File: config.mk
export PLATFORM = ihp-sg13g2
export DESIGN_NAME = pokey_write_capture
export DESIGN_NICKNAME = d
export VERILOG_FILES = /design/src/rtl/atari_bus_pkg.sv /design/src/rtl/pokey_wr_fifo.sv /design/src/rtl/pokey_write_capture.sv
export SDC_FILE = /design/constraint.sdc
export NUM_CORES = 1
export LEC_CHECK = 0
export ABC_AREA = 1
export BUFFER_PORTS_ARGS = -buffer_cell sg13g2_buf_4
export CAP_MARGIN = 20
export CORE_ASPECT_RATIO = 0.6
export CORE_MARGIN = 20
export CORE_UTILIZATION = 50
export CTS_BUF_LIST = sg13g2_buf_2
export CTS_CLUSTER_SIZE = 8
export DETAILED_ROUTE_END_ITERATION = 6
export PLACE_DENSITY = 0.79
export SLEW_MARGIN = 30
export SYNTH_ARGS = -nofsm -noshare
export SYNTH_HDL_FRONTEND = slang
export SYNTH_SLANG_ARGS = --single-unit
File: constraint.sdc
create_clock -name clk -period 5.7 [get_ports clk]
set_clock_uncertainty 0.05 [all_clocks]
set_input_delay 1.14 -clock clk [delete_from_list [all_inputs] [get_ports clk]]
set_output_delay 1.14 -clock clk [all_outputs]
set_load 0.02 [all_outputs]
File: src/rtl/atari_bus_pkg.sv
// Shared Atari bus definitions: POKEY window base, the bus synchroniser
// depth, the FIFO entry type and the capture register layout.
package atari_bus_pkg;

    localparam logic [11:0] POKEY_BASE      = 12'h045;
    localparam int          BUS_SYNC_STAGES = 2;

    // One POKEY register write handed to the core.
    typedef struct packed {
        logic [3:0] addr;
        logic [7:0] data;
    } pokey_wr_t;

    // Bus state sampled while PHI2 is high.
    typedef struct packed {
        logic [15:0] a;
        logic [7:0]  d;
        logic        rw;
        logic        halt;
    } bus_capture_t;

    // True when the address falls inside the 16-byte window at base*16.
    function automatic logic addr_in_window(input logic [15:0] addr,
                                            input logic [11:0] base);
        return (addr[15:4] == base);
    endfunction

endpackage

File: src/rtl/pokey_wr_fifo.sv
// Synchronous FIFO of POKEY register writes. Push is refused only when full
// with no simultaneous pop; deciding what to do about a refused push is the
// parent's job.
module pokey_wr_fifo
    import atari_bus_pkg::*;
#(
    parameter int DEPTH = 4,
    localparam int AW   = $clog2(DEPTH)
) (
    input  logic        clk,
    input  logic        rst,
    input  logic        push_i,
    input  pokey_wr_t   push_data_i,
    input  logic        pop_i,
    output pokey_wr_t   head_o,
    output logic [AW:0] level_o,
    output logic        full_o,
    output logic        empty_o
);

    localparam logic [AW:0]   LEVEL_FULL = (AW+1)'(DEPTH);
    localparam logic [AW:0]   LEVEL_ONE  = (AW+1)'(1);
    localparam logic [AW:0]   LEVEL_ZERO = {(AW+1){1'b0}};
    localparam logic [AW-1:0] PTR_ONE    = AW'(1);
    localparam logic [AW-1:0] PTR_ZERO   = {AW{1'b0}};

    pokey_wr_t     mem_q [DEPTH];
    logic [AW-1:0] wr_ptr_q, wr_ptr_d;
    logic [AW-1:0] rd_ptr_q, rd_ptr_d;
    logic [AW:0]   level_q, level_d;
    logic          full_q, full_d;
    logic          empty_q, empty_d;
    logic          do_push_s, do_pop_s;

    // Qualify push/pop against occupancy and derive next pointers and level
    always_comb begin
        do_pop_s  = pop_i && !empty_q;
        do_push_s = push_i && (!full_q || do_pop_s);

        if (do_push_s) begin
            wr_ptr_d = wr_ptr_q + PTR_ONE;
        end else begin
            wr_ptr_d = wr_ptr_q;
        end

        if (do_pop_s) begin
            rd_ptr_d = rd_ptr_q + PTR_ONE;
        end else begin
            rd_ptr_d = rd_ptr_q;
        end

        if (do_push_s && !do_pop_s) begin
            level_d = level_q + LEVEL_ONE;
        end else if (do_pop_s && !do_push_s) begin
            level_d = level_q - LEVEL_ONE;
        end else begin
            level_d = level_q;
        end

        full_d  = (level_d == LEVEL_FULL);
        empty_d = (level_d == LEVEL_ZERO);
    end

    // Pointer, level and flag registers
    always_ff @(posedge clk or posedge rst) begin
        if (rst) begin
            wr_ptr_q <= PTR_ZERO;
            rd_ptr_q <= PTR_ZERO;
            level_q  <= LEVEL_ZERO;
            full_q   <= 1'b0;
            empty_q  <= 1'b1;
        end else begin
            wr_ptr_q <= wr_ptr_d;
            rd_ptr_q <= rd_ptr_d;
            level_q  <= level_d;
            full_q   <= full_d;
            empty_q  <= empty_d;
        end
    end

    // Storage array; cleared on reset so the head reads as zero afterwards
    always_ff @(posedge clk or posedge rst) begin
        if (rst) begin
            for (int i = 0; i < DEPTH; i++) begin
                mem_q[i] <= pokey_wr_t'(12'h000);
            end
        end else if (do_push_s) begin
            mem_q[wr_ptr_q] <= push_data_i;
        end
    end

    assign head_o  = mem_q[rd_ptr_q];
    assign level_o = level_q;
    assign full_o  = full_q;
    assign empty_o = empty_q;

endmodule

File: src/rtl/pokey_write_capture.sv
// Captures CPU writes to the POKEY register window on the falling edge of a
// glitch-filtered PHI2 and queues them for the POKEY core.
// Build option: define POKEY_CAPTURE_FILTER_EN to enable the PHI2 run-length
// filter (FILTER samples); without it filtered PHI2 is the synchronised PHI2.
module pokey_write_capture
    import atari_bus_pkg::*;
#(
    parameter logic [11:0] ADDR_BASE  = POKEY_BASE,
    parameter int          FIFO_DEPTH = 4,
    parameter int          FILTER     = 2
) (
    input  logic                        clk,
    input  logic                        rst,
    input  logic [15:0]                 a,
    input  logic [7:0]                  d_in,
    input  logic                        phi2,
    input  logic                        rw,
    input  logic                        halt,
    output logic                        wr_valid,
    output logic [3:0]                  wr_addr,
    output logic [7:0]                  wr_data,
    input  logic                        wr_ready,
    output logic                        overflow,
    output logic [$clog2(FIFO_DEPTH):0] level
);

    localparam int BUS_W = 27;

    logic [BUS_W-1:0] sync_q [BUS_SYNC_STAGES];
    logic [BUS_W-1:0] bus_s2;
    logic [15:0]      a_s2;
    logic [7:0]       d_s2;
    logic             phi2_s2, rw_s2, halt_s2;

    logic             phi2_f;
    logic             phi2_f_prev_q;
    bus_capture_t     cap_q, cap_d;
    logic             commit_s, pop_s;
    logic             overflow_q, overflow_d;
    logic             fifo_full_s, fifo_empty_s;
    pokey_wr_t        push_data_s, head_s;

    // Shared synchroniser chain keeps all bus inputs mutually aligned
    always_ff @(posedge clk or posedge rst) begin
        if (rst) begin
            for (int i = 0; i < BUS_SYNC_STAGES; i++) begin
                sync_q[i] <= {BUS_W{1'b0}};
            end
        end else begin
            sync_q[0] <= {a, d_in, phi2, rw, halt};
            for (int i = 1; i < BUS_SYNC_STAGES; i++) begin
                sync_q[i] <= sync_q[i-1];
            end
        end
    end

    assign bus_s2  = sync_q[BUS_SYNC_STAGES-1];
    assign a_s2    = bus_s2[26:11];
    assign d_s2    = bus_s2[10:3];
    assign phi2_s2 = bus_s2[2];
    assign rw_s2   = bus_s2[1];
    assign halt_s2 = bus_s2[0];

`ifdef POKEY_CAPTURE_FILTER_EN
    localparam logic [2:0] FILTER_LAST = 3'(FILTER - 1);

    logic       phi2_f_q, phi2_f_d;
    logic [2:0] filt_cnt_q, filt_cnt_d;

    // Filtered PHI2 follows the synchronised PHI2 only after a full run of mismatches
    always_comb begin
        if (phi2_s2 == phi2_f_q) begin
            phi2_f_d   = phi2_f_q;
            filt_cnt_d = 3'd0;
        end else if (filt_cnt_q == FILTER_LAST) begin
            phi2_f_d   = phi2_s2;
            filt_cnt_d = 3'd0;
        end else begin
            phi2_f_d   = phi2_f_q;
            filt_cnt_d = filt_cnt_q + 3'd1;
        end
    end

    // Filter state registers
    always_ff @(posedge clk or posedge rst) begin
        if (rst) begin
            phi2_f_q   <= 1'b0;
            filt_cnt_q <= 3'd0;
        end else begin
            phi2_f_q   <= phi2_f_d;
            filt_cnt_q <= filt_cnt_d;
        end
    end

    assign phi2_f = phi2_f_q;
`else
    assign phi2_f = phi2_s2;
`endif

    // Delayed filtered PHI2 for falling-edge detection
    always_ff @(posedge clk or posedge rst) begin
        if (rst) begin
            phi2_f_prev_q <= 1'b0;
        end else begin
            phi2_f_prev_q <= phi2_f;
        end
    end

    // Sample the bus while PHI2 is high; hold the last sample once it drops
    always_comb begin
        if (phi2_s2) begin
            cap_d = '{a: a_s2, d: d_s2, rw: rw_s2, halt: halt_s2};
        end else begin
            cap_d = cap_q;
        end
    end

    // Capture register
    always_ff @(posedge clk or posedge rst) begin
        if (rst) begin
            cap_q <= bus_capture_t'(26'h0000000);
        end else begin
            cap_q <= cap_d;
        end
    end

    // A commit is a CPU write (not DMA) inside the window, seen at PHI2 fall
    always_comb begin
        commit_s    = phi2_f_prev_q && !phi2_f && !cap_q.rw && cap_q.halt &&
                      addr_in_window(cap_q.a, ADDR_BASE);
        push_data_s = '{addr: cap_q.a[3:0], data: cap_q.d};
        pop_s       = !fifo_empty_s && wr_ready;
    end

    pokey_wr_fifo #(
        .DEPTH (FIFO_DEPTH)
    ) u_fifo (
        .clk         (clk),
        .rst         (rst),
        .push_i      (commit_s),
        .push_data_i (push_data_s),
        .pop_i       (pop_s),
        .head_o      (head_s),
        .level_o     (level),
        .full_o      (fifo_full_s),
        .empty_o     (fifo_empty_s)
    );

    // A commit into a full FIFO with no pop this cycle is dropped and flagged
    always_comb begin
        if (commit_s && fifo_full_s && !pop_s) begin
            overflow_d = 1'b1;
        end else begin
            overflow_d = overflow_q;
        end
    end

    // Sticky overflow flag, cleared only by reset
    always_ff @(posedge clk or posedge rst) begin
        if (rst) begin
            overflow_q <= 1'b0;
        end else begin
            overflow_q <= overflow_d;
        end
    end

    assign overflow = overflow_q;
    assign wr_valid = !fifo_empty_s;
    assign wr_addr  = head_s.addr;
    assign wr_data  = head_s.data;

endmodule

==> results of run 1 <==
[through the flow]
| step | instances | util, % |
|---|---|---|
| finish | 568 | 59.3 |
| global route | 568 | 59.3 |
| CTS | 568 | 59.3 |
| detailed placement | 508 | 56.5 |
| global placement | 508 | 56.5 |
| floorplan | 439 | - |
[placed cells by master (no fill, tap or decap)]
master    instances
dfrbpq_1        139
nand2_1         104
o21ai_1          63
buf_2            49
buf_1            47
buf_4            46
inv_1            36
a21oi_1          27
mux2_1           12
a22oi_1          12
nand3_1           9
nor2_1            7
xnor2_1           5
nor2_2            4
nand2_2           4
inv_2             1
nor2b_2           1
nand4_1           1
xor2_1            1
[worst reg2reg max path: stages (launching register included)]
cell,delay (ps)
dfrbpq_1,260
nor2_2,100
nand2_1,70
nor2_2,120
nand2_2,80
nor2b_2,80
buf_1,180
nand3_1,200
buf_1,190
buf_1,200
o21ai_1,140
[cells by family after synthesis]
group	Yosys count
and+or+nand+nor	130
buffers and inverters	50
AOI/OAI and AO/OA	102
muxes	12
xor gates and xnor gates	6
DFF	139
[layer usage]
metal,vias up,wire [um],global-route usage [%]
Metal4,0,328,0.0140
Metal3,53,6800,10.7
Metal1,1803,-,-
Metal5,-,0,0
Metal2,1563,7540,14.8
[power groups by stage]
| stage | combinational [mW] | sequential [mW] | clock, mW |
|---|---|---|---|
| after global placement | 0.281 | 1.40 | 0 |
| after CTS | 0.290 | 1.39 | 0.412 |
| after global routing | 0.314 | 1.39 | 0.457 |
| final | 0.284 | 1.39 | 0.409 |
| after detailed placement | 0.288 | 1.40 | 0 |
| after floorplan | 0.158 | 1.41 | 0 |
[cell type report]
cell class,instances,area (um2)
inverters,26,143
clock buffers,49,445
repair buffers,93,1010
fillers,890,7360
multi-input cells,250,2250
clock inverters,11,59.9
flip-flops and latches,139,6810
[sequential cells by signal (all words and copies together) (netlist names)]
signal,flops
u_fifo.full_o,1
sync_q,27
u_fifo.rd_ptr_q,2
u_fifo.level_o,3
cap_q,26
u_fifo.wr_ptr_q,2
u_fifo.empty_o,1
overflow,1
bus_s2,27
phi2_f_prev_q,1
u_fifo.mem_q,48
[final timing paths]
kind,start,endpoint,slack (ps),cells after the start
worst min-delay path,sync_q[41],bus_s2[14],140,0
worst max-delay path,u_fifo.rd_ptr_q[0],wr_data[4],2990,6
min in group asynchronous,rst,sync_q[47],940,2
worst max register to register,bus_s2[2],u_fifo.mem_q[34],3900,10
worst min register to register,sync_q[41],bus_s2[14],140,0
max in group asynchronous,rst,bus_s2[9],3450,7
==> results.cfg, run 1 <==
[outcome]
status = finished, violations left
violations = max-fanout violations

[route]
route.vias.total = 3419
drt_iter0_markers = 172
wl_per_cell_um = 25.8
routed_via_density = 6.02
ant_nets = 0
drc_errors = 0
routed_wirelength_um = 14700
first_pass_iters = 4

[power_and_ir_drop]
seqPwrFrac_pct = 66.7
p_int_mw = 1.65
clockPowerShare_pct = 19.7
p_sw_mw = 0.429
p_leak_nw = 526
switching_share_pct = 20.6
total_power_mw = 2.08
power.density_nw_per_um2 = 194
ir_worst_vdd_mv = 2.28
combPwrFrac_pct = 13.7

[sta]
max_freq_ghz = 0.369
finalHoldViolCount = 0
rsz0062_at_grt = no
setup_violations = 0
slew_headroom_pct = 90.4
slew_violations = 0
hold_slack_ps = 141
setup_ws_ps = 2990
fin_crit_sh_pct = 47.5
worst_slew_pin_slew_ps = 242
setup_tns_ps = 0
min_period_ps = 2710
drv_fanout = 1

[floorplanning]
num_rows = 27
dieArea_um2 = 31900
start_util_pct = 52.3
taps = 0
core-area_um2 = 18100
pin_count = 47
die_h_um = 146
die_w_um = 217

[synth]
syn_nets = 469
synth_comb_area_leader = simple AND/OR/NAND/NOR gates
synth_area_um2 = 9450
ys.flop_type = dfrbpq_1
ys_seq_area_share_pct = 72.1
synth_mux_area_share_pct = 2.30
yosysTopAreaCellShare_pct = 72.1
ys_warn_count = 1
syn-mean-instance-area_um2 = 21.5
synth_top_area_cell = dfrbpq_1
ys_top_cells_by_count = 139 x dfrbpq_1, 104 x nand2_1, 63 x o21ai_1
yosysMostFrequentCell = dfrbpq_1
ys_ff_latch = 139
yosysUniqueCellTypes = 20
yosys.area_share.simple_pct = 10.6
synth.area.top_cells = dfrbpq_1 72%, nand2_1 8.0%, o21ai_1 6.0%, a21oi_1 2.6%, mux2_1 2.3%
synthXorXnorAreaFrac_pct = 0.922
synth-compound-area-share_pct = 10.0
synth_cells = 439

[worst_setup_path]
crit_chain = inv_1 > buf_1 > buf_1 > nand2_1 > a22oi_1 > buf_4
cp.arrival_ps = 1520
path_buf_inv = 4
cp-end-kind = primary output
worstPathRequired_ps = 4510
cp-start-kind = register
crit_top_cell = buf_1
cp_slowest_stage_delay_ps = 240
cpMaxStageDelayCell = dfrbpq_1
critPathTopFamily = buffers and inverters
crit_type = reg -> out
cp_max_fo = 8

[place]
dp_hpwl_um = 10600
pre_cts_ws_ps = 3050
dpl-instance-area_um2 = 10200
gp_congestion = 0.503
port-buffer-count = 46

[global_route]
grt_overflow = 0
grt_pass1_wl_um = 23600
grt_pass1_vias = 3618
antenna_found_initial = 0
grtUsageTotal_pct = 6.28
grt_max_degree = 17

[run]
maxCapViolCount = 0

[clocking]
cts.sink_count = 139
clockBufferDepth = 3
cts-root-buf = buf_2
cts_hold_buf = 0
cts_tree = done
post-cts-setup-buffer-count = 0
htreeDepth = 5
numCtsBuffers = 49
worstSkewPairLatency_ps = 410
ctsResizeCount = 0
clk_pin_slew_ps = 60

[layout]
antenna_cells = 0
area_delta_synth_final_pct = 13.4
fin_area_um2 = 10700
drive_gt1_share_pct = 18.5
fin_nets = 589

[worst_hold_path]
hold_path_class = reg -> reg
No activity file was read; power rests on OpenSTA's default activity.
==> inputs of run 2 (changes only) <==
--- a/config.mk
+++ b/config.mk
@@ -14,7 +14,7 @@
 export CTS_BUF_LIST = sg13g2_buf_2
 export CTS_CLUSTER_SIZE = 8
 export DETAILED_ROUTE_END_ITERATION = 6
-export PLACE_DENSITY = 0.79
+export PLACE_DENSITY = 0.82
 export SLEW_MARGIN = 30
 export SYNTH_ARGS = -nofsm -noshare
 export SYNTH_HDL_FRONTEND = slang
==> constraint.sdc (replaced) <==
create_clock -name clk -period 2.3 [get_ports clk]
set_clock_uncertainty 0.05 [all_clocks]
set_input_delay 0.46 -clock clk [delete_from_list [all_inputs] [get_ports clk]]
set_output_delay 0.46 -clock clk [all_outputs]
set_load 0.02 [all_outputs]
==> run 2 against run 1 <==
The run still ends with max-fanout violations unresolved; cell count rose by 0.53%; clock-buffer cell count did not move; utilization rose by 0.17 points; critical path depth did not move; highest routed layer unchanged; sequential share of layout area fell by 0.18 points.
==> results.cfg, run 2 (synthesized netlist as in run 1, its figures left out) <==
[global_route]
antenna_found_initial = 0
grt_overflow = 0
grt_pass1_wl_um = 23400
grtUsageTotal_pct = 6.27
grt_pass1_vias = 3672
grt_max_degree = 17

[run]
maxCapViolCount = 0

[floorplanning]
die_h_um = 146
start_util_pct = 52.3
dieArea_um2 = 31900
die_w_um = 217
pin_count = 47
num_rows = 27
taps = 0
core-area_um2 = 18100

[sta]
setup_tns_ps = 0
fin_crit_sh_pct = 86.9
slew_violations = 0
setup_violations = 0
drv_fanout = 1
rsz0062_at_grt = no
slew_headroom_pct = 88.8
min_period_ps = 2000
worst_slew_pin_slew_ps = 282
finalHoldViolCount = 0
max_freq_ghz = 0.500

[worst_setup_path]
worstPathRequired_ps = 1790
cp.arrival_ps = 1490
cp_slowest_stage_delay_ps = 250
crit_chain = inv_1 > buf_1 > buf_1 > nand2_1 > a22oi_1 > buf_4
cpMaxStageDelayCell = dfrbpq_1
path_buf_inv = 4
crit_type = reg -> out
critPathTopFamily = buffers and inverters
cp_max_fo = 8
crit_top_cell = buf_1
cp-end-kind = primary output
cp-start-kind = register

[layout]
finalNonFillerCells = 571
fin_nets = 592
layout_commonest_cell = dfrbpq_1
largest_register = u_fifo.mem_q
antenna_cells = 0
multiInputGateArea_um2 = 2250
drive_gt1_share_pct = 19.3
largest_reg_flops = 48
final_cell_mix = 139 x dfrbpq_1, 104 x nand2_1, 63 x o21ai_1
fillers = 877
area_delta_synth_final_pct = 13.8
regArea_um2 = 6810
fin_util_pct = 59.5

[route]
first_pass_iters = 4
ant_nets = 0
wl_metal3_um = 7000
drt_iter0_markers = 161
drt-metal2-wl_um = 7470
wl_per_cell_um = 25.6
drc_errors = 0
wl_metal4_um = 151
routed_via_density = 5.93
routed_wirelength_um = 14600
route.vias.total = 3386

[clocking]
numCtsBuffers = 49
cts-root-buf = buf_2
htreeDepth = 5
cts.sink_count = 139
clockBufferDepth = 3
cts_hold_buf = 0
clk_pin_slew_ps = 60
cts_tree = done
post-cts-setup-buffer-count = 0
worstSkewPairLatency_ps = 420
ctsResizeCount = 0

[power_and_ir_drop]
total_power_mw = 5.15
ir_worst_vdd_mv = 3.59
p_leak_nw = 529
power.density_nw_per_um2 = 479

[worst_hold_path]
hold_path_class = in -> reg

[outcome]
status = finished, violations left
violations = max-fanout violations

[place]
port-buffer-count = 46
gp_congestion = 0.504
placed_cells = 511
dp_hpwl_um = 10700
## run 2: cell count changes in the layout (fill, tap and decap cells not counted)
| cell | delta |
|---|---|
| buf_1 | -1 |
| buf_2 | +4 |
| inv_1 | -1 |
| inv_2 | +1 |
## run 2: routing by layer
metal   track usage [%]  part of all wire (%)
Metal5                0                     0
Metal2             14.3                    51
Metal4                0                   1.0
Metal3             11.1                    48
## run 2: cell type report
class                      instances  area share, %
clock inverter                    11          0.557
multi-input combinational        250           20.9
sequential                       139           63.4
timing repair buffer              96           9.66
inverter                          26           1.35
clock buffer                      49           4.14
## run 2: path summary, 6_finish.rpt
kind                               startpoint            end  cells past startpoint  slack [ps]
min                                      a[0]     sync_q[38]                      1          70
max in group asynchronous                 rst  u_fifo.full_o                      5        1320
max                        u_fifo.rd_ptr_q[0]     wr_data[4]                      6         300
min in group asynchronous                 rst     bus_s2[21]                      2         250
min reg2reg                        sync_q[50]     bus_s2[23]                      0         140
max reg2reg                         bus_s2[2]  u_fifo.full_o                     12         730
## run 2: through the flow
stage / setup slack [ps] / hold WS [ps] / area [um2]
6_report: 300 / 72.6 / 10700
5_1_grt: 136 / 3.13 / 10700
4_1_cts: 276 / 59.6 / 10700
3_5_place_dp: 602 / 134 / 10200
3_3_place_gp: 705 / 134 / 10200
2_1_floorplan: 370 / 134 / 9450
## run 2: report_power, final
| part | switching [mW] | internal (mW) |
|---|---|---|
| logic | 0.417 | 0.282 |
| clock network | 0.582 | 0.432 |
| registers | 0.0646 | 3.37 |
